This design was run with modified .lib files in place of the original ASAP7 PDK's. Gate delays, capacitances and power were changed (see the excerpt below), so these are not the results of the original ASAP7. The PDK's .lef, .gds and wire RC files are unchanged.

File: src/rtl/washer_processor_if.sv
// Bus bundle between the washer sequencer core and its program memory / actuators.
// Optional PROCESSOR_HALT_EN adds the halted status line.
interface washer_processor_if;
  logic        ena;
  logic [31:0] instr;
  logic [7:0]  pc;
  logic        ctrl_fill;
  logic        ctrl_release;
  logic        ctrl_forward;
  logic        ctrl_reverse;
`ifdef PROCESSOR_HALT_EN
  logic        halted;

  modport master (
    input  ena, instr,
    output pc, ctrl_fill, ctrl_release, ctrl_forward, ctrl_reverse, halted
  );
  modport slave (
    output ena, instr,
    input  pc, ctrl_fill, ctrl_release, ctrl_forward, ctrl_reverse, halted
  );
`else
  modport master (
    input  ena, instr,
    output pc, ctrl_fill, ctrl_release, ctrl_forward, ctrl_reverse
  );
  modport slave (
    output ena, instr,
    input  pc, ctrl_fill, ctrl_release, ctrl_forward, ctrl_reverse
  );
`endif
endinterface

File: src/rtl/washer_processor.sv
// Washing-machine sequencer core: timed actuator ops plus register loops.
// Optional PROCESSOR_HALT_EN makes opcode FF a permanent halt.
//
// state | meaning
// FETCH | decode instr at pc; untimed ops complete here in one cycle
// EXEC  | timed op running; counter counts down to 1, then pc+1
module washer_processor #(
  parameter int NUM_REGS = 4
) (
  input logic               clk,
  input logic               rst,
  washer_processor_if.master bus
);
  localparam int IW = (NUM_REGS > 1) ? $clog2(NUM_REGS) : 1;

  typedef enum logic {FETCH = 1'b0, EXEC = 1'b1} state_t;

  state_t      state_q, state_d;
  logic [7:0]  pc_q, pc_d;
  logic [7:0]  op_q, op_d;
  logic [15:0] cnt_q, cnt_d;
  logic [15:0] regs_q [NUM_REGS];
  logic        reg_we;
  logic [15:0] reg_wdata;
  logic        run;

  logic [7:0]    op, rsel;
  logic [15:0]   imm;
  logic          rsel_ok;
  logic [IW-1:0] ridx;
  logic [15:0]   rdata;

  assign op      = bus.instr[7:0];
  assign rsel    = bus.instr[15:8];
  assign imm     = bus.instr[31:16];
  assign rsel_ok = 32'(rsel) < NUM_REGS;
  assign ridx    = rsel[IW-1:0];
  // Out-of-range register indices read as zero so they never alias real registers.
  assign rdata   = rsel_ok ? regs_q[ridx] : 16'h0000;

`ifdef PROCESSOR_HALT_EN
  logic halted_q, halt_d;
  assign run        = bus.ena & ~halted_q;
  assign bus.halted = halted_q;
`else
  assign run = bus.ena;
`endif

  always_ff @(posedge clk or posedge rst) begin
    if (rst) begin
      state_q <= FETCH;
      pc_q    <= 8'h00;
      op_q    <= 8'h00;
      cnt_q   <= 16'h0000;
`ifdef PROCESSOR_HALT_EN
      halted_q <= 1'b0;
`endif
    end else if (run) begin
      state_q <= state_d;
      pc_q    <= pc_d;
      op_q    <= op_d;
      cnt_q   <= cnt_d;
`ifdef PROCESSOR_HALT_EN
      halted_q <= halt_d;
`endif
    end
  end

  always_ff @(posedge clk or posedge rst) begin
    if (rst) begin
      for (int i = 0; i < NUM_REGS; i++) regs_q[i] <= 16'h0000;
    end else if (run && reg_we) begin
      regs_q[ridx] <= reg_wdata;
    end
  end

  always_comb begin
    state_d   = state_q;
    pc_d      = pc_q;
    op_d      = op_q;
    cnt_d     = cnt_q;
    reg_we    = 1'b0;
    reg_wdata = rdata;
`ifdef PROCESSOR_HALT_EN
    halt_d    = halted_q;
`endif
    case (state_q)
      FETCH: begin
        case (op)
          8'h01, 8'h02, 8'h03, 8'h04, 8'h05: begin
            if (imm != 16'h0000) begin
              op_d    = op;
              cnt_d   = imm;
              state_d = EXEC;
            end else begin
              pc_d = pc_q + 8'd1;
            end
          end
          8'h11: begin
            reg_we    = rsel_ok;
            reg_wdata = imm;
            pc_d      = pc_q + 8'd1;
          end
          8'h12: begin
            reg_we    = rsel_ok;
            reg_wdata = rdata - 16'd1;
            pc_d      = pc_q + 8'd1;
          end
          8'h21: pc_d = (rdata == 16'h0000) ? imm[7:0] : pc_q + 8'd1;
          8'h22: pc_d = (rdata != 16'h0000) ? imm[7:0] : pc_q + 8'd1;
`ifdef PROCESSOR_HALT_EN
          8'hFF: halt_d = 1'b1;
`endif
          default: pc_d = pc_q + 8'd1;
        endcase
      end
      EXEC: begin
        if (cnt_q == 16'd1) begin
          cnt_d   = 16'h0000;
          pc_d    = pc_q + 8'd1;
          state_d = FETCH;
        end else begin
          cnt_d = cnt_q - 16'd1;
        end
      end
      default: state_d = FETCH;
    endcase
  end

  // Gated by run so a pause drops the actuators in the same cycle.
  always_comb begin
    bus.ctrl_fill    = 1'b0;
    bus.ctrl_release = 1'b0;
    bus.ctrl_forward = 1'b0;
    bus.ctrl_reverse = 1'b0;
    if (state_q == EXEC && run) begin
      case (op_q)
        8'h02:   bus.ctrl_fill    = 1'b1;
        8'h03:   bus.ctrl_release = 1'b1;
        8'h04:   bus.ctrl_forward = 1'b1;
        8'h05:   bus.ctrl_reverse = 1'b1;
        default: ;
      endcase
    end
  end

  assign bus.pc = pc_q;
endmodule

File: src/flat_wrapper.sv
// flat-port wrapper written by rule: the top's interface ports become plain ports
module washer_processor_flat 
#(
  parameter int NUM_REGS = 4
)
  (clk, rst, bus_ena, bus_instr, bus_pc, bus_ctrl_fill, bus_ctrl_release, bus_ctrl_forward, bus_ctrl_reverse);
  washer_processor_if bus_i ();
  input logic clk;
  input logic rst;
  input wire logic [$bits(bus_i.ena)-1:0] bus_ena;
  input wire logic [$bits(bus_i.instr)-1:0] bus_instr;
  output wire logic [$bits(bus_i.pc)-1:0] bus_pc;
  output wire logic [$bits(bus_i.ctrl_fill)-1:0] bus_ctrl_fill;
  output wire logic [$bits(bus_i.ctrl_release)-1:0] bus_ctrl_release;
  output wire logic [$bits(bus_i.ctrl_forward)-1:0] bus_ctrl_forward;
  output wire logic [$bits(bus_i.ctrl_reverse)-1:0] bus_ctrl_reverse;
  assign bus_i.ena = bus_ena;
  assign bus_i.instr = bus_instr;
  assign bus_pc = bus_i.pc;
  assign bus_ctrl_fill = bus_i.ctrl_fill;
  assign bus_ctrl_release = bus_i.ctrl_release;
  assign bus_ctrl_forward = bus_i.ctrl_forward;
  assign bus_ctrl_reverse = bus_i.ctrl_reverse;
  washer_processor #(.NUM_REGS(NUM_REGS)) u_core (.clk(clk), .rst(rst), .bus(bus_i));
endmodule
File: config.mk
export PLATFORM = asap7
export DESIGN_NAME = washer_processor_flat
export DESIGN_NICKNAME = d
export VERILOG_FILES = /design/src/rtl/washer_processor_if.sv /design/src/rtl/washer_processor.sv /design/src/flat_wrapper.sv
export SDC_FILE = /design/constraint.sdc
export NUM_CORES = 1
export LEC_CHECK = 0
export BUFFER_PORTS_ARGS = -buffer_cell BUFx4_ASAP7_75t_R
export CORE_UTILIZATION = 65
export CORNER = TC
export DETAILED_ROUTE_END_ITERATION = 6
export PLACE_DENSITY_LB_ADDON = 0.05
export SLEW_MARGIN = 15
export SYNTH_ARGS = -nofsm -noshare
export SYNTH_HDL_FRONTEND = slang
export SYNTH_SLANG_ARGS = --single-unit
export TC_NLDM_LIB_FILES = /design/modified/asap7sc7p5t_AO_RVT_TT_nldm_211120.lib /design/modified/asap7sc7p5t_INVBUF_RVT_TT_nldm_220122.lib /design/modified/asap7sc7p5t_OA_RVT_TT_nldm_211120.lib /design/modified/asap7sc7p5t_SIMPLE_RVT_TT_nldm_211120.lib /design/modified/asap7sc7p5t_SEQ_RVT_TT_nldm_220123.lib
export TNS_END_PERCENT = 50
File: constraint.sdc
# times in ps, capacitances in fF
create_clock -name clk -period 520 [get_ports clk]
set_input_delay 78 -clock clk [delete_from_list [all_inputs] [get_ports clk]]
set_output_delay 78 -clock clk [all_outputs]
set_load 0.5 [all_outputs]
File: asap7_excerpts/config.mk
# Some lines of asap7/config.mk
# The design's config.mk overrides what is set with ?=.
export DONT_USE_CELLS          = *x1p*_ASAP7* *xp*_ASAP7*
export DONT_USE_CELLS          += SDF* ICG*
export PLACE_DENSITY ?= 0.60
export MIN_ROUTING_LAYER       ?= M2
export MIN_CLK_ROUTING_LAYER   ?= M4
export MAX_ROUTING_LAYER       ?= M7
File: asap7_excerpts/tech.lef
# Some lines of asap7/lef/asap7_tech_1x_201209.lef
LAYER M1
  TYPE ROUTING ;
  DIRECTION VERTICAL ;
  PITCH 0.036 ;
  WIDTH 0.018 ;
END M1
LAYER M2
  TYPE ROUTING ;
  DIRECTION HORIZONTAL ;
  WIDTH 0.018 ;
  PITCH 0.045 0.036 ;
END M2
LAYER M3
  TYPE ROUTING ;
  DIRECTION VERTICAL ;
  PITCH 0.036 ;
  WIDTH 0.018 ;
END M3
LAYER M4
  TYPE ROUTING ;
  DIRECTION HORIZONTAL ;
  PITCH 0.048 ;
  WIDTH 0.024 ;
END M4
LAYER M5
  TYPE ROUTING ;
  DIRECTION VERTICAL ;
  PITCH 0.048 ;
  WIDTH 0.024 ;
END M5
LAYER M6
  TYPE ROUTING ;
  DIRECTION HORIZONTAL ;
  PITCH 0.064 ;
  WIDTH 0.032 ;
END M6
LAYER M7
  TYPE ROUTING ;
  DIRECTION VERTICAL ;
  PITCH 0.064 ;
  WIDTH 0.032 ;
  TYPE ROUTING ;
  DIRECTION VERTICAL ;
END M7
# Some lines of asap7/lef/asap7sc7p5t_28_R_1x_220121a.lef
SITE asap7sc7p5t
  CLASS CORE ;
  SIZE 0.054 BY 0.270 ;
END asap7sc7p5t
File: asap7_excerpts/setRC.tcl
# Some lines of asap7/setRC.tcl
# kohm/um and fF/um, for estimates until the routed wires are extracted.
set_layer_rc -layer M2 -resistance 4.62311E-02 -capacitance 1.84542E-01
set_layer_rc -layer M3 -resistance 3.63251E-02 -capacitance 1.53955E-01
set_layer_rc -layer M4 -resistance 2.03083E-02 -capacitance 1.89434E-01
set_layer_rc -layer M5 -resistance 1.93005E-02 -capacitance 1.71593E-01
set_layer_rc -layer M6 -resistance 1.18619E-02 -capacitance 1.76146E-01
set_layer_rc -layer M7 -resistance 1.25311E-02 -capacitance 1.47030E-01
set_wire_rc -signal -resistance 3.23151E-02 -capacitance 1.73323E-01
set_wire_rc -clock -resistance 5.13971E-02 -capacitance 1.44549E-01
File: asap7_excerpts/modified/cells.lib
/* modified .lib (not the original values) */
/* Excerpt of the modified library that the flow read. It holds, for a selection of cell families,
   the type with the most total area after synthesis of run 1. It also covers part of the worst
   setup path after synthesis of run 1. Some of that path's arcs have their delay table, with only
   the index points near the path's slews and loads. Where several tables fit an arc's edges, the
   slowest sets its delay; tables that set no delay on this path are left out. The other tables are
   samples, cut to their first index points. Units and nominal conditions, the same in each file,
   are given once. Other cells, attributes and tables are omitted. */
/* /design/modified/asap7sc7p5t_AO_RVT_TT_nldm_211120.lib (modified) */
library (asap7sc7p5t_AO_RVT_TT_nldm_211120) {
  delay_model : table_lookup;
  capacitive_load_unit (1,ff);
  leakage_power_unit : "1pW";
  time_unit : "1ps";
  voltage_unit : "1V";
  input_threshold_pct_fall : 50;
  input_threshold_pct_rise : 50;
  nom_voltage : 0.7;
  output_threshold_pct_fall : 50;
  output_threshold_pct_rise : 50;
  slew_lower_threshold_pct_fall : 10;
  slew_lower_threshold_pct_rise : 10;
  slew_upper_threshold_pct_fall : 90;
  slew_upper_threshold_pct_rise : 90;
  lu_table_template (delay_template_7x7_x1) {
    variable_1 : input_net_transition;
    variable_2 : total_output_net_capacitance;
  }
  cell (AO21x1_ASAP7_75t_R) {
    area : 0.08748;
    leakage_power () {
      value : 157.733;
    }
    pin (Y) {
      direction : output;
      function : "(A1 * A2) + (B)";
      timing () {
        related_pin : "A1";
        timing_sense : positive_unate;
        timing_type : combinational;
        cell_rise (delay_template_7x7_x1) {
          index_1 ("5, 10");
          index_2 ("0.72, 1.44, 2.88");
          values ( \
            "8.41425, 10.0657, 13.0667", \
            "8.97335, 10.6241, 13.6222" \
          );
        }
      }
    }
    pin (A1) {
      direction : input;
      capacitance : 0.67279;
    }
    pin (A2) {
      direction : input;
      capacitance : 0.689724;
    }
    pin (B) {
      direction : input;
      capacitance : 0.690592;
    }
  }
}
/* /design/modified/asap7sc7p5t_INVBUF_RVT_TT_nldm_220122.lib (modified) */
library (asap7sc7p5t_INVBUF_RVT_TT_nldm_211120) {
  lu_table_template (delay_template_7x7_x1) {
    variable_1 : input_net_transition;
    variable_2 : total_output_net_capacitance;
  }
  cell (BUFx2_ASAP7_75t_R) {
    area : 0.0729;
    leakage_power () {
      value : 356.072;
    }
    pin (Y) {
      direction : output;
      function : "A";
      timing () {
        related_pin : "A";
        timing_sense : positive_unate;
        timing_type : combinational;
        cell_fall (delay_template_7x7_x1) {
          index_1 ("10, 20, 40");
          index_2 ("5.76, 11.52, 23.04");
          values ( \
            "20.7963, 27.8618, 41.6365", \
            "23.3713, 30.5112, 44.2792", \
            "28.2552, 35.3491, 49.0558" \
          );
        }
      }
    }
    pin (A) {
      direction : input;
      capacitance : 0.721277;
    }
  }
  cell (INVx1_ASAP7_75t_R) {
    area : 0.04374;
    leakage_power () {
      value : 109.991;
    }
    pin (Y) {
      direction : output;
      function : "!A";
      timing () {
        related_pin : "A";
        timing_sense : negative_unate;
        timing_type : combinational;
        cell_rise (delay_template_7x7_x1) {
          index_1 ("5, 10");
          index_2 ("0.72, 1.44");
          values ( \
            "4.28243, 6.10158", \
            "5.3936, 7.20186" \
          );
        }
      }
    }
    pin (A) {
      direction : input;
      capacitance : 0.836903;
    }
  }
}
/* /design/modified/asap7sc7p5t_OA_RVT_TT_nldm_211120.lib (modified) */
library (asap7sc7p5t_OA_RVT_TT_nldm_211120) {
  lu_table_template (delay_template_7x7_x1) {
    variable_1 : input_net_transition;
    variable_2 : total_output_net_capacitance;
  }
  power_lut_template (power_template_7x7_x1) {
    variable_1 : input_transition_time;
    variable_2 : total_output_net_capacitance;
  }
  cell (OA21x2_ASAP7_75t_R) {
    area : 0.10206;
    leakage_power () {
      value : 506.793;
    }
    pin (Y) {
      direction : output;
      function : "(A1 * B) + (A2 * B)";
      timing () {
        related_pin : "B";
        timing_sense : positive_unate;
        timing_type : combinational;
        when : "(A1 * !A2)";
        cell_rise (delay_template_7x7_x1) {
          index_1 ("5, 10, 20, 40");
          index_2 ("1.44, 2.88, 5.76");
          values ( \
            "11.7681, 13.7541, 17.1988", \
            "12.3895, 14.3746, 17.8268", \
            "13.6255, 15.6074, 19.0533", \
            "15.8194, 17.8253, 21.3015" \
          );
        }
      }
      internal_power () {
        related_pin : "B";
        when : "(!A1 * A2)";
        rise_power (power_template_7x7_x1) {
          index_1 ("5, 10, 20");
          index_2 ("1.44, 2.88");
          values ( \
            "0.188795, 0.197919", \
            "0.18477, 0.193619", \
            "0.180222, 0.184318" \
          );
        }
      }
    }
    pin (A1) {
      direction : input;
      capacitance : 0.682261;
    }
    pin (A2) {
      direction : input;
      capacitance : 0.719416;
    }
    pin (B) {
      direction : input;
      capacitance : 0.704364;
    }
  }
}
/* /design/modified/asap7sc7p5t_SIMPLE_RVT_TT_nldm_211120.lib (modified) */
library (asap7sc7p5t_SIMPLE_RVT_TT_nldm_211120) {
  lu_table_template (delay_template_7x7_x1) {
    variable_1 : input_net_transition;
    variable_2 : total_output_net_capacitance;
  }
  power_lut_template (power_template_7x7_x1) {
    variable_1 : input_transition_time;
    variable_2 : total_output_net_capacitance;
  }
  cell (AND3x1_ASAP7_75t_R) {
    area : 0.08748;
    leakage_power () {
      value : 266.006;
    }
    pin (Y) {
      direction : output;
      function : "(A * B * C)";
      timing () {
        related_pin : "B";
        timing_sense : positive_unate;
        timing_type : combinational;
        cell_rise (delay_template_7x7_x1) {
          index_1 ("10, 20, 40");
          index_2 ("0.72, 1.44, 2.88");
          values ( \
            "20.7261, 23.9417, 29.4909", \
            "22.6712, 25.8685, 31.4099", \
            "26.02, 29.3268, 34.9526" \
          );
        }
      }
    }
    pin (A) {
      direction : input;
      capacitance : 0.642833;
    }
    pin (B) {
      direction : input;
      capacitance : 0.602786;
    }
    pin (C) {
      direction : input;
      capacitance : 0.601996;
    }
  }
  cell (NAND2x1_ASAP7_75t_R) {
    area : 0.08748;
    leakage_power () {
      value : 118.606;
    }
    pin (Y) {
      direction : output;
      function : "(!A) + (!B)";
      timing () {
        related_pin : "B";
        timing_sense : negative_unate;
        timing_type : combinational;
        cell_rise (delay_template_7x7_x1) {
          index_1 ("20, 40, 80");
          index_2 ("0.72, 1.44");
          values ( \
            "9.04971, 11.4103", \
            "12.0876, 15.3084", \
            "16.4238, 20.8736" \
          );
        }
        cell_fall (delay_template_7x7_x1) {
          index_1 ("20, 40");
          index_2 ("2.88, 5.76, 11.52, 23.04");
          values ( \
            "12.0671, 17.6702, 28.8173, 51.2151", \
            "15.7536, 22.2732, 33.5478, 55.8668" \
          );
        }
      }
      internal_power () {
        related_pin : "B";
        rise_power (power_template_7x7_x1) {
          index_1 ("5, 10, 20");
          index_2 ("0.72, 1.44, 2.88");
          values ( \
            "0.158994, 0.165319, 0.170441", \
            "0.152739, 0.157694, 0.163426", \
            "0.146551, 0.150322, 0.156033" \
          );
        }
      }
    }
    pin (A) {
      direction : input;
      capacitance : 1.01989;
    }
    pin (B) {
      direction : input;
      capacitance : 1.02004;
    }
  }
  cell (NOR2x1_ASAP7_75t_R) {
    area : 0.08748;
    leakage_power () {
      value : 179.718;
    }
    pin (Y) {
      direction : output;
      function : "(!A * !B)";
      timing () {
        related_pin : "A";
        timing_sense : negative_unate;
        timing_type : combinational;
        cell_rise (delay_template_7x7_x1) {
          index_1 ("5, 10");
          index_2 ("0.72, 1.44");
          values ( \
            "7.02708, 9.15136", \
            "8.16553, 10.3066" \
          );
        }
      }
    }
    pin (A) {
      direction : input;
      capacitance : 1.30177;
    }
    pin (B) {
      direction : input;
      capacitance : 1.32233;
    }
  }
  cell (OR2x2_ASAP7_75t_R) {
    area : 0.08748;
    pin (Y) {
      direction : output;
      function : "(A) + (B)";
      timing () {
        related_pin : "B";
        timing_sense : positive_unate;
        timing_type : combinational;
        cell_rise (delay_template_7x7_x1) {
          index_1 ("20, 40");
          index_2 ("1.44, 2.88, 5.76");
          values ( \
            "15.1353, 17.3566, 21.3577", \
            "18.8146, 21.0833, 25.1254" \
          );
        }
      }
    }
    pin (A) {
      direction : input;
      capacitance : 0.547254;
    }
    pin (B) {
      direction : input;
      capacitance : 0.562425;
    }
  }
  cell (OR3x1_ASAP7_75t_R) {
    area : 0.08748;
    leakage_power () {
      value : 211.403;
    }
    pin (Y) {
      direction : output;
      function : "(A) + (B) + (C)";
    }
    pin (A) {
      direction : input;
      capacitance : 0.63883;
    }
    pin (B) {
      direction : input;
      capacitance : 0.597307;
    }
    pin (C) {
      direction : input;
      capacitance : 0.597616;
    }
  }
  cell (TIEHIx1_ASAP7_75t_R) {
    area : 0.04374;
    leakage_power () {
      value : 1.32402;
    }
    pin (H) {
      direction : output;
      function : "1";
    }
  }
  cell (XNOR2x2_ASAP7_75t_R) {
    area : 0.16038;
    leakage_power () {
      value : 447.055;
    }
    pin (Y) {
      direction : output;
      function : "(A * B) + (!A * !B)";
      timing () {
        related_pin : "A";
        timing_sense : positive_unate;
        timing_type : combinational;
        when : "B";
        cell_rise (delay_template_7x7_x1) {
          index_1 ("5, 10");
          index_2 ("1.44, 2.88");
          values ( \
            "14.7471, 17.2359", \
            "15.5247, 18.0131" \
          );
        }
      }
    }
    pin (A) {
      direction : input;
      capacitance : 1.23527;
    }
    pin (B) {
      direction : input;
      capacitance : 1.19424;
    }
  }
}
/* /design/modified/asap7sc7p5t_SEQ_RVT_TT_nldm_220123.lib (modified) */
library (asap7sc7p5t_SEQ_RVT_TT_nldm_220123) {
  lu_table_template (delay_template_7x7) {
    variable_1 : input_net_transition;
    variable_2 : total_output_net_capacitance;
  }
  power_lut_template (passive_power_template_7x1) {
    variable_1 : input_transition_time;
  }
  cell (DFFASRHQNx1_ASAP7_75t_R) {
    area : 0.37908;
    leakage_power () {
      value : 660.791;
    }
    pin (QN) {
      direction : output;
      function : "IQN";
      timing () {
        related_pin : "CLK";
        timing_sense : non_unate;
        timing_type : rising_edge;
        cell_rise (delay_template_7x7) {
          index_1 ("5, 10, 20");
          index_2 ("0.72, 1.44, 2.88");
          values ( \
            "46.6703, 51.3901, 59.1515", \
            "48.2397, 52.958, 60.7247", \
            "51.2932, 56.0272, 63.7854" \
          );
        }
      }
    }
    pin (CLK) {
      direction : input;
      capacitance : 0.59714;
      internal_power () {
        when : "(!D * !RESETN * !SETN * !QN)";
        rise_power (passive_power_template_7x1) {
          index_1 ("5, 10");
          values ( \
            "0.277695, 0.274672" \
          );
        }
      }
    }
    pin (D) {
      direction : input;
      capacitance : 0.724566;
    }
    pin (RESETN) {
      direction : input;
      capacitance : 0.954329;
    }
    pin (SETN) {
      direction : input;
      capacitance : 1.39249;
    }
    ff (IQN,IQNN) {
      clear : "!SETN";
      clocked_on : "CLK";
      next_state : "!D";
      preset : "!RESETN";
    }
  }
}
# results with the modified .lib
; Word level (Yosys, flattened, before mapping)
; Index checks and enable logic that the tools add are counted.
[classes]
magnitude_cmp = 3
reduce_logical = 11
eq_ne = 18
n_mux = 33
add_sub_neg = 3
n_bitwise = 2
[ops]
columns = operator, n
row1 = $mux 16, 8
row2 = $bwmux 64, 1
row3 = $pmux 16 s2, 2
row4 = $bmux 16 s2, 1
row5 = $demux 16 s2, 1
row6 = $eq 8x2->1 const B, 4
row7 = $eq 8x3->1 const B, 4
row8 = $mux 8, 4
row9 = $reduce_bool 16->1, 2
row10 = $sub 16x1->16 const B, 2
row11 = $pmux 8 s3, 1
row12 = $eq 16x1->1 const B, 1
row13 = $eq 8x5->1 const B, 2
row14 = $eq 8x6->1 const B, 2
row15 = $logic_not 16->1, 1
row16 = $pmux 8 s2, 1
row17 = $mux 1, 13
row18 = $add 8x1->8 const B, 1
row19 = $eq 8x1->1 const B, 1
row20 = $lt 8x3->1 const B, 1
row21 = $reduce_and 3->1, 2
row22 = $reduce_or 5->1, 1
row23 = $ne 2x2->1 const B, 2
row24 = $reduce_and 4->1, 1
row25 = other kinds (9), 11
[totals]
register_bits = 97
output_inout_bits = 12
inputBits = 35

; Depth between registers and ports, before layout
; Gate-level depths: netlist of run 1.
[logic_depth]
ltp_word = 9
mapped_depth = 12

; Worst setup path after synthesis of run 1
; OpenSTA, ideal clock, no wires.
[synth_path]
path_kind = input to register
from = input port bus_instr[7]
to = register u_core.regs_q[4] in the netlist's numbering
path_buffers = 3
path_slack_ps = 210.9
setup_time_ps = 16.6
t_arrival_ps = 292.5
path_stages = 11
cell_sequence = NOR2x1 > AND3x1 > AND3x1 > BUFx2 > OR2x2 > AND4x1 > BUFx2 > NAND2x1 > BUFx2 > NAND2x1 > OA21x2
[synth_via]
elab_chain_cells = 5
word_cells_on_any_way = 9
[synth_lines]
columns = item, line
row1 = from (decl), flat_wrapper.sv:11  ; input wire logic [$bits(bus_i.instr)-1:0] bus_instr;
row2 = $eq 8x5->1, washer_processor.sv:89  ; case (op)
row3 = $reduce_or 2->1 (no line), --
row4 = $mux 1, washer_processor.sv:89
row5 = $mux 1, washer_processor.sv:87  ; case (state_q)
row6 = $logic_and 1x1->1, washer_processor.sv:72  ; end else if (run && reg_we) begin
row7 = "to (signal, indexed assignment)", washer_processor.sv:73  ; regs_q[ridx] <= reg_wdata;
row8 = to (decl), washer_processor.sv:22  ; logic [15:0] regs_q [NUM_REGS];
; Several ways; a longest one is shown, not always the timed one.
; A chain may end at the register's enable or synchronous reset.

; Final worst setup path of run 1
[layout_path]
from = register u_core.state_q
to = register u_core.pc_q[3] (netlist: u_core.bus.pc[3])
[layout_via]
elab_chain_cells = 3
word_cells_on_any_way = 5
[layout_lines]
columns = item, line
row1 = from (decl), washer_processor.sv:18  ; state_t state_q, state_d;
row2 = from (signal assigned), washer_processor.sv:59  ; state_q <= state_d;
row3 = $not 1->1, washer_processor.sv:87
row4 = $ne 3x3->1 (no line), --
row5 = $reduce_and 3->1 (no line), --
row6 = to (signal assigned), washer_processor.sv:60  ; pc_q <= pc_d;
row7 = to (decl), washer_processor.sv:19  ; logic [7:0] pc_q, pc_d;
; Several ways; a longest one is shown, not always the timed one.

; Cells and area after synthesis of run 1, for the excerpt's cell types
[synth_cells_by_type]
columns = cell_type, n, total_area_um2
row1 = DFFASRHQNx1, 97, 36.771
row2 = OA21x2, 93, 9.492
row3 = NAND2x1, 99, 8.661
row4 = AO21x1, 53, 4.636
row5 = NOR2x1, 32, 2.799
row6 = INVx1, 63, 2.756
row7 = BUFx2, 33, 2.406
row8 = AND3x1, 27, 2.362
row9 = OR3x1, 20, 1.750
row10 = XNOR2x2, 5, 0.802
row11 = OR2x2, 8, 0.700
row12 = TIEHIx1, 1, 0.044
row13 = types not in the excerpt (19), 131, 15.149
row14 = all cells, 662, 88.326

; Cell delays on the worst setup path before layout of run 1
; OpenSTA, ideal clock, no wires.
[synth_launch]
path_kind = input to register
input_arrival_ps = 78.0
[synth_arcs]
columns = cell_type, pins, edges, input_slew_ps, load_cap_fF, arc_delay_ps
row1 = NOR2x1, A -> Y, fall -> rise, 0.0, 1.18, 7.2
row2 = AND3x1, C -> Y, rise -> rise, 10.7, 1.78, 25.5
row3 = AND3x1, B -> Y, rise -> rise, 18.6, 0.72, 22.4
row4 = BUFx2, A -> Y, rise -> rise, 11.4, 5.73, 21.0
row5 = OR2x2, B -> Y, rise -> rise, 21.0, 2.13, 16.4
row6 = AND4x1, C -> Y, rise -> rise, 9.5, 0.72, 25.8
row7 = BUFx2, A -> Y, rise -> rise, 13.0, 5.49, 21.0
row8 = NAND2x1, B -> Y, rise -> fall, 20.3, 8.58, 23.2
row9 = BUFx2, A -> Y, fall -> fall, 38.1, 8.17, 30.8
row10 = NAND2x1, B -> Y, fall -> rise, 23.3, 0.70, 9.5
row11 = OA21x2, B -> Y, rise -> rise, 12.2, 0.72, 11.7
[synth_capture]
t_arrival_ps = 292.5
required_ps = 503.4
path_slack_ps = 210.9

# results with the modified .lib
==> reports/summary.txt, run 1 <==
========================================================================================
Hold Path End ............................................................. u_core.cnt_q[15]$_DFFE_PP0P_
Reg2reg end ............................................................... u_core.bus.pc[3]$_DFFE_PP0P_
Maximum number of pins on one net before global-route repair ..............           68
Cell count after synthesis ................................................          662
Number of search-and-repair iterations in the first detailed-routing pass .            6
Kind of start point of the critical path ..................................    flip-flop
Pwr Density ...............................................................  6170 mW/mm2
N_diodes ..................................................................            0
IO buf count ..............................................................           46
Setup Fix Bufs, Post-CTS ..................................................            0
CTS Root Cell ............................................................. BUFx4_ASAP7_75t_R
Global-route wire length before repair ....................................      2950 um
Highest cell delay on the worst timing path ...............................        83 ps
PostCTS Resize Cnt ........................................................            0
Nets@finish ...............................................................          815
Total power ...............................................................       607 uW
Family with the most delay on the worst path .............................. simple AND/OR/NAND/NOR gates
DP Wirelength .............................................................      1270 um
GRT Residual Overflow .....................................................            0
Worst path arrival time ...................................................       426 ps
Setup repair after global routing missed its margin .......................           no
Worst r2r path cells ......................................................            8
Pins over their slew limit ................................................            0
Synthesis warning total ...................................................            1
Fraction of the yosys area taken by sequential cells ......................        41.6%
Achievable Freq ...........................................................     2570 MHz
Initial core utilization ..................................................        67.1%
Cell type with the highest occurrence count on the critical path .......... AND4x1_ASAP7_75t_R
Slowest cell on the critical path ......................................... DFFASRHQNx1_ASAP7_75t_R
Floorplan row count .......................................................           42
Overall Global Routing Usage ..............................................        12.4%
Headroom to the max-slew limit ............................................        15.7%
Hold buffers post-CTS .....................................................            0
Total Neg Setup Slack .....................................................         0 ps
Share of the clock period used by the worst path after layout .............        75.0%
Number of setup violations in the final report ............................            0
H-Tree Depth ..............................................................            3
Chip Width ................................................................      13.7 um
Fraction of layout instances using a drive strength above 1 ...............        28.2%
Final hold vios ...........................................................            0
Netlist area before placement .............................................     88.3 um2
Drt total wl ..............................................................      1820 um
Synth unique cells ........................................................           31
Class of the worst hold path ..............................................    in -> reg
Top-Level Pins ............................................................           47
Floorplan die height ......................................................      13.7 um
DRC .......................................................................            0
Hold path cells ...........................................................            3
Detail-routed net length per standard cell ................................      2.09 um
Worst-path clk slew .......................................................        23 ps
Layout overhead on the synthesized area ...................................        11.5%
Die ar. ...................................................................      186 um2
Transition time at the pin with the least slew margin .....................       270 ps
Area of the core region ...................................................      132 um2
Reg2reg start ............................................................. u_core.state_q$_DFFE_PP0P_
Peak supply drop ..........................................................      2.06 mV
Minimum setup slack in the final design ...................................       130 ps
CP max FO .................................................................           24
Critical path capture point type ..........................................    flip-flop
Via count .................................................................         6701
Startpoint of the lowest-slack hold path .................................. bus_instr[31]
Placed Area ...............................................................     97.0 um2
Worst path required time ..................................................       556 ps
Clock period minus final worst setup slack ................................       390 ps
Cts bufs inserted .........................................................            9
Max-cap violation count ...................................................            0
Post-placement setup slack ................................................       105 ps
Post-route clock skew .....................................................      5.42 ps
DR vias/cell ..............................................................         7.71
Result of the run ......................................................... finished, final reports clean
Synthesis-stage register bit count ........................................           97
Leakage ...................................................................       186 nW
Total instance count after detailed placement .............................          853
Bufs on Longest Clock Path ................................................            2
Cell-by-cell listing of the critical path ................................. INVx1, AND2x2, AND4x1, AND4x1, AO21x1, AND4x1, OA21x2, OR3x1
Antenna-violating nets left ...............................................            0
Number of sinks driven by the clock tree ..................................           97
Vias in the first global route ............................................         6102
CTS tree ..................................................................        built
Flop-to-flop setup slack ..................................................       130 ps
Placer congestion estimate ................................................        0.557
Clock Latency Late Sink ...................................................        53 ps
Final standard cell count with taps included and fillers excluded .........          869
Post-route cell area ......................................................     98.5 um2
Mapped Avg Cell Area ......................................................    0.133 um2
Setup CP Type .............................................................   reg -> reg
Buffers & Inverters on Critical Path ......................................            1
First DRT Iteration DRCs ..................................................          162
========================================================================================
## flip-flops by register name, summed over array words and instances, names as in the netlist
signal          count
u_core.state_q      1
u_core.regs_q      64
u_core.op_q         8
u_core.bus.pc       8
u_core.cnt_q       16
## worst min-delay path, cell delays in order
cell	delay [ps]
BUFx4_ASAP7_75t_R	18
AOI22x1_ASAP7_75t_R	5
OAI22x1_ASAP7_75t_R	4
## kinds of logic after synthesis
| kind of cell | synth area share, % |
|---|---|
| AOI/OAI and AO/OA | 26.6 |
| xor gates and xnor gates | 1.09 |
| buffers and inverters | 6.57 |
| DFF | 41.6 |
| other | 0.0495 |
| and+or+nand+nor | 24.1 |
## final cells by class
cell class / instances / area, um2
inverters: 63 / 2.77
flip-flops and latches: 97 / 36.8
repair buffers: 50 / 5.04
fillers: 705 / 33.2
clock buffers: 12 / 1.14
clock inverters: 4 / 0.350
well taps: 84 / 2.45
tie cells: 97 / 4.24
multi-input cells: 462 / 45.7
## layout by cell type (no fill, tap or decap), types with 13 or more instances in the layout
cell type / Yosys / layout
OR3x1_ASAP7_75t_R: 20 / 20
NAND2x1_ASAP7_75t_R: 99 / 99
DFFASRHQNx1_ASAP7_75t_R: 97 / 97
NOR2x1_ASAP7_75t_R: 32 / 32
INVx1_ASAP7_75t_R: 63 / 62
BUFx4_ASAP7_75t_R: 0 / 55
AND2x2_ASAP7_75t_R: 15 / 15
TIEHIx1_ASAP7_75t_R: 1 / 97
AND3x1_ASAP7_75t_R: 27 / 27
OA21x2_ASAP7_75t_R: 93 / 93
AO21x1_ASAP7_75t_R: 53 / 53
AND4x1_ASAP7_75t_R: 13 / 13
OA211x2_ASAP7_75t_R: 31 / 31
## how the worst max path moves through the flow
stage | endpoint | slack (ps) | start | depth (start not counted)
finish | u_core.bus.pc[3]$_DFFE_PP0P_ | 130 | u_core.state_q$_DFFE_PP0P_ | 8
global route | u_core.bus.pc[5]$_DFFE_PP0P_ | 124 | u_core.state_q$_DFFE_PP0P_ | 7
CTS | u_core.bus.pc[3]$_DFFE_PP0P_ | 137 | u_core.state_q$_DFFE_PP0P_ | 8
detailed placement | u_core.regs_q[44]$_DFFE_PP0P_ | 105 | bus_instr[7] | 8
global placement | u_core.regs_q[43]$_DFFE_PP0P_ | 111 | bus_instr[7] | 8
floorplan | u_core.regs_q[4]$_DFFE_PP0P_ | 211 | bus_instr[7] | 11
## report_power, final
part / internal [mW] / leakage (nW) / switching (mW)
clock: 0.0484 / 4.22 / 0.0912
sequential: 0.240 / 43.5 / 0.0406
combinational: 0.0987 / 139 / 0.0883
total: 0.387 / 186 / 0.220
## metal layers
layer | routed length, um | vias up | global-route usage (%) | share of wire (%)
M1 | - | 2433 | - | -
M6 | 0 | 0 | 0 | 0
M7 | 0 | - | 0 | 0
M3 | 932 | 532 | 25.7 | 51
M4 | 218 | 50 | 2.15 | 12
M5 | 53 | 0 | 3.50 | 2.9
M2 | 611 | 3686 | 29.6 | 34
## stage by stage
stage          utilization (%)  hold WS [ps]
2_1_floorplan                -          49.0
3_3_place_gp              73.7          50.4
3_5_place_dp              73.7          51.7
4_1_cts                   74.8          37.5
5_1_grt                   74.8          37.0
6_report                  74.8          39.3
## synthesized netlist by cell type
cell | count | share of area (%)
TIEHIx1_ASAP7_75t_R | 1 | 0.050
BUFx2_ASAP7_75t_R | 33 | 2.7
OA211x2_ASAP7_75t_R | 31 | 4.1
AO221x1_ASAP7_75t_R | 4 | 0.66
AND5x1_ASAP7_75t_R | 5 | 0.66
XNOR2x2_ASAP7_75t_R | 5 | 0.91
BUFx6f_ASAP7_75t_R | 2 | 0.33
NOR3x1_ASAP7_75t_R | 2 | 0.36
INVx1_ASAP7_75t_R | 63 | 3.1
OA22x2_ASAP7_75t_R | 1 | 0.17
OR3x1_ASAP7_75t_R | 20 | 2.0
OA21x2_ASAP7_75t_R | 93 | 11
AOI21x1_ASAP7_75t_R | 6 | 0.79
AOI211x1_ASAP7_75t_R | 1 | 0.20
AO22x1_ASAP7_75t_R | 8 | 1.2
OAI22x1_ASAP7_75t_R | 8 | 1.3
BUFx3_ASAP7_75t_R | 4 | 0.40
NAND2x1_ASAP7_75t_R | 99 | 9.8
OR2x2_ASAP7_75t_R | 8 | 0.79
NOR2x1_ASAP7_75t_R | 32 | 3.2
OAI21x1_ASAP7_75t_R | 11 | 1.5
AO21x1_ASAP7_75t_R | 53 | 5.2
OR5x1_ASAP7_75t_R | 3 | 0.40
AOI22x1_ASAP7_75t_R | 1 | 0.17
XOR2x2_ASAP7_75t_R | 1 | 0.18
AO32x1_ASAP7_75t_R | 4 | 0.53
OR4x1_ASAP7_75t_R | 11 | 1.3
AND3x1_ASAP7_75t_R | 27 | 2.7
DFFASRHQNx1_ASAP7_75t_R | 97 | 42
AND4x1_ASAP7_75t_R | 13 | 1.5
AND2x2_ASAP7_75t_R | 15 | 1.5
Power figures use the tool's default switching activity.
==> run 2: changes to the inputs <==
--- a/config.mk
+++ b/config.mk
@@ -6,7 +6,7 @@
 export NUM_CORES = 1
 export LEC_CHECK = 0
 export BUFFER_PORTS_ARGS = -buffer_cell BUFx4_ASAP7_75t_R
-export CORE_UTILIZATION = 65
+export CORE_UTILIZATION = 61
 export CORNER = TC
 export DETAILED_ROUTE_END_ITERATION = 6
 export PLACE_DENSITY_LB_ADDON = 0.05
==> constraint.sdc (replaced) <==
# times in ps, capacitances in fF
create_clock -name clk -period 410 [get_ports clk]
set_input_delay 61.5 -clock clk [delete_from_list [all_inputs] [get_ports clk]]
set_output_delay 61.5 -clock clk [all_outputs]
set_load 0.5 [all_outputs]
# results with the modified .lib
==> run 2 against run 1 <==
Against the previous run: critical path type unchanged; core utilization fell by 4.5 points; combinational power grew 27%; clock skew decreased by 0.069 ps.
==> reports/summary.txt, run 2 (synthesis gave the netlist of run 1 again) <==
========================================================================================
Switch share ..............................................................        34.3%
CTS tree ..................................................................        built
Total power ...............................................................       814 uW
Floorplan row count .......................................................           44
Reg power frac ............................................................        43.9%
Result of the run ......................................................... finished, final reports clean
Setup CP Type .............................................................   reg -> reg
Number of flip-flops under the largest register name ......................           64
Layout overhead on the synthesized area ...................................        13.4%
Floorplan die height ......................................................      14.0 um
Reg2reg start ............................................................. u_core.state_q$_DFFE_PP0P_
Detail-routed net length per standard cell ................................      2.03 um
Class of the worst hold path ..............................................    in -> reg
Kind of start point of the critical path ..................................    flip-flop
Clock share of power ......................................................        26.9%
Pwr Density ...............................................................  8130 mW/mm2
Via count .................................................................         6600
Placer congestion estimate ................................................        0.580
Most flop-heavy register .................................................. u_core.regs_q
Nets@finish ...............................................................          825
Top-Level Pins ............................................................           47
Global-route wire length before repair ....................................      2870 um
Critical path startpoint .................................................. u_core.state_q$_DFFE_PP0P_
H-Tree Depth ..............................................................            3
Clock period minus final worst setup slack ................................       329 ps
Pins over their slew limit ................................................            0
GRT Residual Overflow .....................................................            0
Commonest non-fill, non-tap cells in the layout ........................... 99 x NAND2x1_ASAP7_75t_R, 97 x DFFASRHQNx1_ASAP7_75t_R, 97 x TIEHIx1_ASAP7_75t_R, 93 x OA21x2_ASAP7_75t_R, 62 x INVx1_ASAP7_75t_R
Number of search-and-repair iterations in the first detailed-routing pass .            6
Worst path arrival time ...................................................       365 ps
Die ar. ...................................................................      197 um2
IO buf count ..............................................................           46
Antenna-violating nets left ...............................................            0
Achievable Freq ...........................................................     3040 MHz
Headroom to the max-slew limit ............................................        38.4%
DR vias/cell ..............................................................         7.47
Clock Latency Late Sink ...................................................        53 ps
Total Neg Setup Slack .....................................................         0 ps
Overall Global Routing Usage ..............................................        11.3%
Final hold vios ...........................................................            0
Part of the power in combinational logic ..................................        29.2%
CP max FO .................................................................           13
Cell internal power dissipation ...........................................       535 uW
Cts bufs inserted .........................................................            9
Initial core utilization ..................................................        62.0%
Placed Area ...............................................................     98.1 um2
N_diodes ..................................................................            0
DRC .......................................................................            0
Post-route cell area ......................................................      100 um2
Post-route clock skew .....................................................      5.35 ps
Setup Fix Bufs, Post-CTS ..................................................            0
Maximum number of pins on one net before global-route repair ..............           63
Max-cap violation count ...................................................            0
Leakage ...................................................................       194 nW
Area of the core region ...................................................      142 um2
Number of filler instances in the final layout ............................          762
First DRT Iteration DRCs ..................................................          149
Startpoint of the lowest-slack hold path .................................. bus_instr[31]
Setup repair after global routing missed its margin .......................           no
Peak supply drop ..........................................................      2.50 mV
DP Wirelength .............................................................      1280 um
Most common cell after layout, fill and taps aside ........................ NAND2x1_ASAP7_75t_R
Bufs on Longest Clock Path ................................................            2
Critical path capture point type ..........................................    flip-flop
Fraction of layout instances using a drive strength above 1 ...............        29.1%
Switching power ...........................................................       279 uW
Regs by FF count .......................................................... u_core.regs_q (64), u_core.cnt_q (16)
Transition time at the pin with the least slew margin .....................       197 ps
Worst-path clk slew .......................................................        24 ps
Number of setup violations in the final report ............................            0
CTS Root Cell ............................................................. BUFx4_ASAP7_75t_R
Number of sinks driven by the clock tree ..................................           97
Chip Width ................................................................      14.0 um
Hold buffers post-CTS .....................................................            0
Vias in the first global route ............................................         5876
Drt total wl ..............................................................      1790 um
PostCTS Resize Cnt ........................................................            0
Share of the clock period used by the worst path after layout .............        80.3%
Worst path required time ..................................................       446 ps
========================================================================================
run 2: cell types whose count changed in the layout (fill, tap and decap cells not counted), sizes merged:
cell,before,now
BUF,62,74
INV,67,65
run 2: metal layers:
layer  wire length [um]  global-route usage (%)  vias up
M4                  208                    1.75       40
M5                   44                    3.16        2
M3                  891                    23.1      480
M6                    0                       0        0
M2                  649                    27.1     3625
M7                    0                       0        -
M1                    -                       -     2453
run 2: final timing paths:
kind / slack [ps] / cells after the start / end
max in group asynchronous: 253 / 3 / u_core.regs_q[16]$_DFFE_PP0P_
min in group asynchronous: 34 / 2 / u_core.op_q[4]$_DFFE_PP0P_
worst max register to register: 81 / 8 / u_core.bus.pc[4]$_DFFE_PP0P_
worst min-delay path: 22 / 3 / u_core.cnt_q[15]$_DFFE_PP0P_
worst min register to register: 51 / 1 / u_core.cnt_q[10]$_DFFE_PP0P_
worst max-delay path: 81 / 8 / u_core.bus.pc[4]$_DFFE_PP0P_
run 2: power by group through the flow:
| stage | Clock, mW | Combinational, mW | Sequential (mW) |
|---|---|---|---|
| finish | 0.219 | 0.237 | 0.357 |
| global route | 0.228 | 0.247 | 0.360 |
| CTS | 0.220 | 0.237 | 0.357 |
| detailed placement | 0 | 0.236 | 0.365 |
| global placement | 0 | 0.233 | 0.363 |
| floorplan | 0 | 0.189 | 0.357 |
run 2: through the flow:
| step | hold slack (ps) | worst slack, ps | utilization [%] | cells |
|---|---|---|---|---|
| final | 22.1 | 80.9 | 70.3 | 883 |
| after global routing | 20.5 | 73.6 | 70.3 | 883 |
| after CTS | 20.9 | 82.9 | 70.3 | 883 |
| after global placement | 51.4 | 64.2 | 68.9 | 867 |
| after floorplan | 49.0 | 117 | - | 758 |
| after detailed placement | 52.0 | 61.5 | 68.9 | 867 |
run 2: worst max-delay path, stage by stage, from the launching register on:
cell,delay [ps]
DFFASRHQNx1_ASAP7_75t_R,97
INVx1_ASAP7_75t_R,18
AND2x2_ASAP7_75t_R,30
AND4x1_ASAP7_75t_R,29
AND4x1_ASAP7_75t_R,34
AO21x1_ASAP7_75t_R,34
BUFx3_ASAP7_75t_R,33
AND3x1_ASAP7_75t_R,25
OR3x1_ASAP7_75t_R,11
run 2: layout make-up:
cell class	count	area (um2)	share of cell area [%]
Clock buffer	14	1.85	1.85
Clock inverter	2	0.190	0.189
Inverter	63	2.77	2.77
Multi-Input combinational cell	462	45.7	45.6
Sequential cell	97	36.8	36.7
Tap cell	88	2.57	2.56
Tie cell	97	4.24	4.24
Timing Repair Buffer	60	6.04	6.03
==> run 3: changes to the inputs <==
--- a/config.mk
+++ b/config.mk
@@ -6,7 +6,7 @@
 export NUM_CORES = 1
 export LEC_CHECK = 0
 export BUFFER_PORTS_ARGS = -buffer_cell BUFx4_ASAP7_75t_R
-export CORE_UTILIZATION = 61
+export CORE_UTILIZATION = 55
 export CORNER = TC
 export DETAILED_ROUTE_END_ITERATION = 6
 export PLACE_DENSITY_LB_ADDON = 0.05
==> constraint.sdc (replaced) <==
# times in ps, capacitances in fF
create_clock -name clk -period 291 [get_ports clk]
set_input_delay 43.65 -clock clk [delete_from_list [all_inputs] [get_ports clk]]
set_output_delay 43.65 -clock clk [all_outputs]
set_load 0.5 [all_outputs]
# results with the modified .lib
==> run 3 against run 2 <==
Against the previous run: count of clock-buffer cells in the layout down 2; via count up 1.9%; clock skew down 0.19 ps; core utilization down 4.6 points; final area up 2.9%; die area up 9.3%; first-iteration DRC count up 32%.
==> reports/summary.txt, run 3 (synthesis gave the netlist of run 1 again) <==
========================================================================================
Maximum number of pins on one net before global-route repair ..............           56
First DRT Iteration DRCs ..................................................          197
Area of the core region ...................................................      157 um2
Nets@finish ...............................................................          857
Placer congestion estimate ................................................        0.587
Setup CP Type .............................................................   reg -> reg
Vias in the first global route ............................................         5957
Initial core utilization ..................................................        56.3%
Routed length on M2 .......................................................       705 um
Minimum setup slack in the final design ...................................      12.7 ps
Critical path capture point type ..........................................    flip-flop
Highest metal layer with signal wires .....................................           M5
Number of filler instances in the final layout ............................          862
Result of the run ......................................................... finished, final reports clean
Number of setup violations in the final report ............................            0
DR vias/cell ..............................................................         7.34
Share of the clock period used by the worst path after layout .............        95.6%
Leakage ...................................................................       208 nW
Highest cell delay on the worst timing path ...............................        61 ps
CTS tree ..................................................................        built
Kind of start point of the critical path ..................................    flip-flop
CP max FO .................................................................            9
Class of the worst hold path ..............................................  in -> async
Die ar. ...................................................................      215 um2
Setup repair after global routing missed its margin .......................           no
Overall Global Routing Usage ..............................................        10.8%
IO buf count ..............................................................           46
Headroom to the max-slew limit ............................................        61.4%
Post-route clock skew .....................................................      5.16 ps
Buffers & Inverters on Critical Path ......................................            1
Cell-by-cell listing of the critical path ................................. AND5x1, AND4x1, AND4x1, AO21x1, BUFx6f, AND4x1, OR3x1
Floorplan row count .......................................................           46
N_diodes ..................................................................            0
Commonest non-fill, non-tap cells in the layout ........................... 99 x NAND2x1_ASAP7_75t_R, 97 x DFFASRHQNx1_ASAP7_75t_R, 97 x TIEHIx1_ASAP7_75t_R, 93 x OA21x2_ASAP7_75t_R, 62 x INVx1_ASAP7_75t_R
Setup Fix Bufs, Post-CTS ..................................................            0
Total instance count after detailed placement .............................          903
Layout overhead on the synthesized area ...................................        16.7%
Hold buffers post-CTS .....................................................            0
Placed Area ...............................................................      102 um2
Clock Latency Late Sink ...................................................        52 ps
Post-placement setup slack ................................................    -0.114 ps
H-Tree Depth ..............................................................            3
Worst path required time ..................................................       326 ps
Cts bufs inserted .........................................................            9
Post-route cell area ......................................................      103 um2
Max-cap violation count ...................................................            0
Total Neg Setup Slack .....................................................         0 ps
Detail-routed net length per standard cell ................................      2.03 um
Regs by FF count .......................................................... u_core.regs_q (64), u_core.cnt_q (16)
Via count .................................................................         6727
Achievable Freq ...........................................................     3590 MHz
Final hold vios ...........................................................            0
Top-Level Pins ............................................................           47
Transition time at the pin with the least slew margin .....................       123 ps
DRC .......................................................................            0
Final standard cell count with taps included and fillers excluded .........          917
Pins over their slew limit ................................................            0
GRT Residual Overflow .....................................................            0
Fraction of layout instances using a drive strength above 1 ...............        31.6%
Pwr Density ............................................................... 10800 mW/mm2
Cell type with the highest occurrence count on the critical path .......... AND4x1_ASAP7_75t_R
Most common cell after layout, fill and taps aside ........................ NAND2x1_ASAP7_75t_R
Floorplan die height ......................................................      14.7 um
Number of search-and-repair iterations in the first detailed-routing pass .            4
Clock period minus final worst setup slack ................................       278 ps
Bufs on Longest Clock Path ................................................            2
Number of flip-flops under the largest register name ......................           64
Worst-path clk slew .......................................................        24 ps
CTS Root Cell ............................................................. BUFx4_ASAP7_75t_R
PostCTS Resize Cnt ........................................................            0
Drt total wl ..............................................................      1860 um
WL M3 .....................................................................       939 um
Chip Width ................................................................      14.7 um
Most flop-heavy register .................................................. u_core.regs_q
Family with the most delay on the worst path .............................. simple AND/OR/NAND/NOR gates
Worst path arrival time ...................................................       313 ps
Total length of routed M4 wires ...........................................       189 um
Slowest cell on the critical path ......................................... DFFASRHQNx1_ASAP7_75t_R
DP Wirelength .............................................................      1370 um
Peak supply drop ..........................................................      3.59 mV
Number of sinks driven by the clock tree ..................................           97
Global-route wire length before repair ....................................      2970 um
Antenna-violating nets left ...............................................            0
========================================================================================
## run 3: area by class of cell
class                      instances  area, um2  area share, %
inverter                          63       2.77           2.69
sequential                        97       36.8           35.7
timing repair buffer              92       9.48           9.19
clock inverter                     2      0.190          0.184
tap                               92       2.68           2.60
multi-input combinational        462       45.7           44.3
clock buffer                      12       1.24           1.20
tie                               97       4.24           4.12
## run 3: metrics by stage
stage | utilization, % | power, mW | hold WS (ps)
after detailed placement | 64.8 | 0.869 | 52.1
after CTS | 65.7 | 1.11 | 3.87
after global placement | 64.8 | 0.863 | 51.4
after global routing | 65.7 | 1.14 | 2.48
final | 65.7 | 1.11 | 3.58
after floorplan | - | 0.770 | 41.6
## run 3: worst reg2reg max path, stage by stage (launching register included)
cell	delay, ps
DFFASRHQNx1_ASAP7_75t_R	61
AND5x1_ASAP7_75t_R	44
AND4x1_ASAP7_75t_R	34
AND4x1_ASAP7_75t_R	35
AO21x1_ASAP7_75t_R	27
BUFx6f_ASAP7_75t_R	25
AND4x1_ASAP7_75t_R	27
OR3x1_ASAP7_75t_R	11
## run 3: worst paths after layout
kind,from,end,slack [ps],cells past startpoint
setup / recovery,u_core.cnt_q[8]$_DFFE_PP0P_,u_core.bus.pc[1]$_DFFE_PP0P_,13,7
hold reg to reg,u_core.cnt_q[3]$_DFFE_PP0P_,u_core.cnt_q[3]$_DFFE_PP0P_,51,1
max in group asynchronous,rst,u_core.bus.pc[0]$_DFFE_PP0P_,193,3
setup reg to reg,u_core.cnt_q[8]$_DFFE_PP0P_,u_core.bus.pc[1]$_DFFE_PP0P_,13,7
min in group clk,bus_instr[31],u_core.cnt_q[15]$_DFFE_PP0P_,5,3
hold / removal,rst,u_core.regs_q[43]$_DFFE_PP0P_,4,2
## run 3: power by group
group / switching (mW) / internal [mW] / leakage (nW)
registers: 0.0624 / 0.428 / 43.5
logic: 0.172 / 0.197 / 161
clock network: 0.156 / 0.0927 / 4.28
total: 0.390 / 0.718 / 208
## run 3: per-layer routing
layer	vias up	global-route usage, %
M3	415	22.1
M1	2515	-
M7	-	0
M4	36	2.18
M6	0	0
M2	3761	26.2
M5	0	1.96
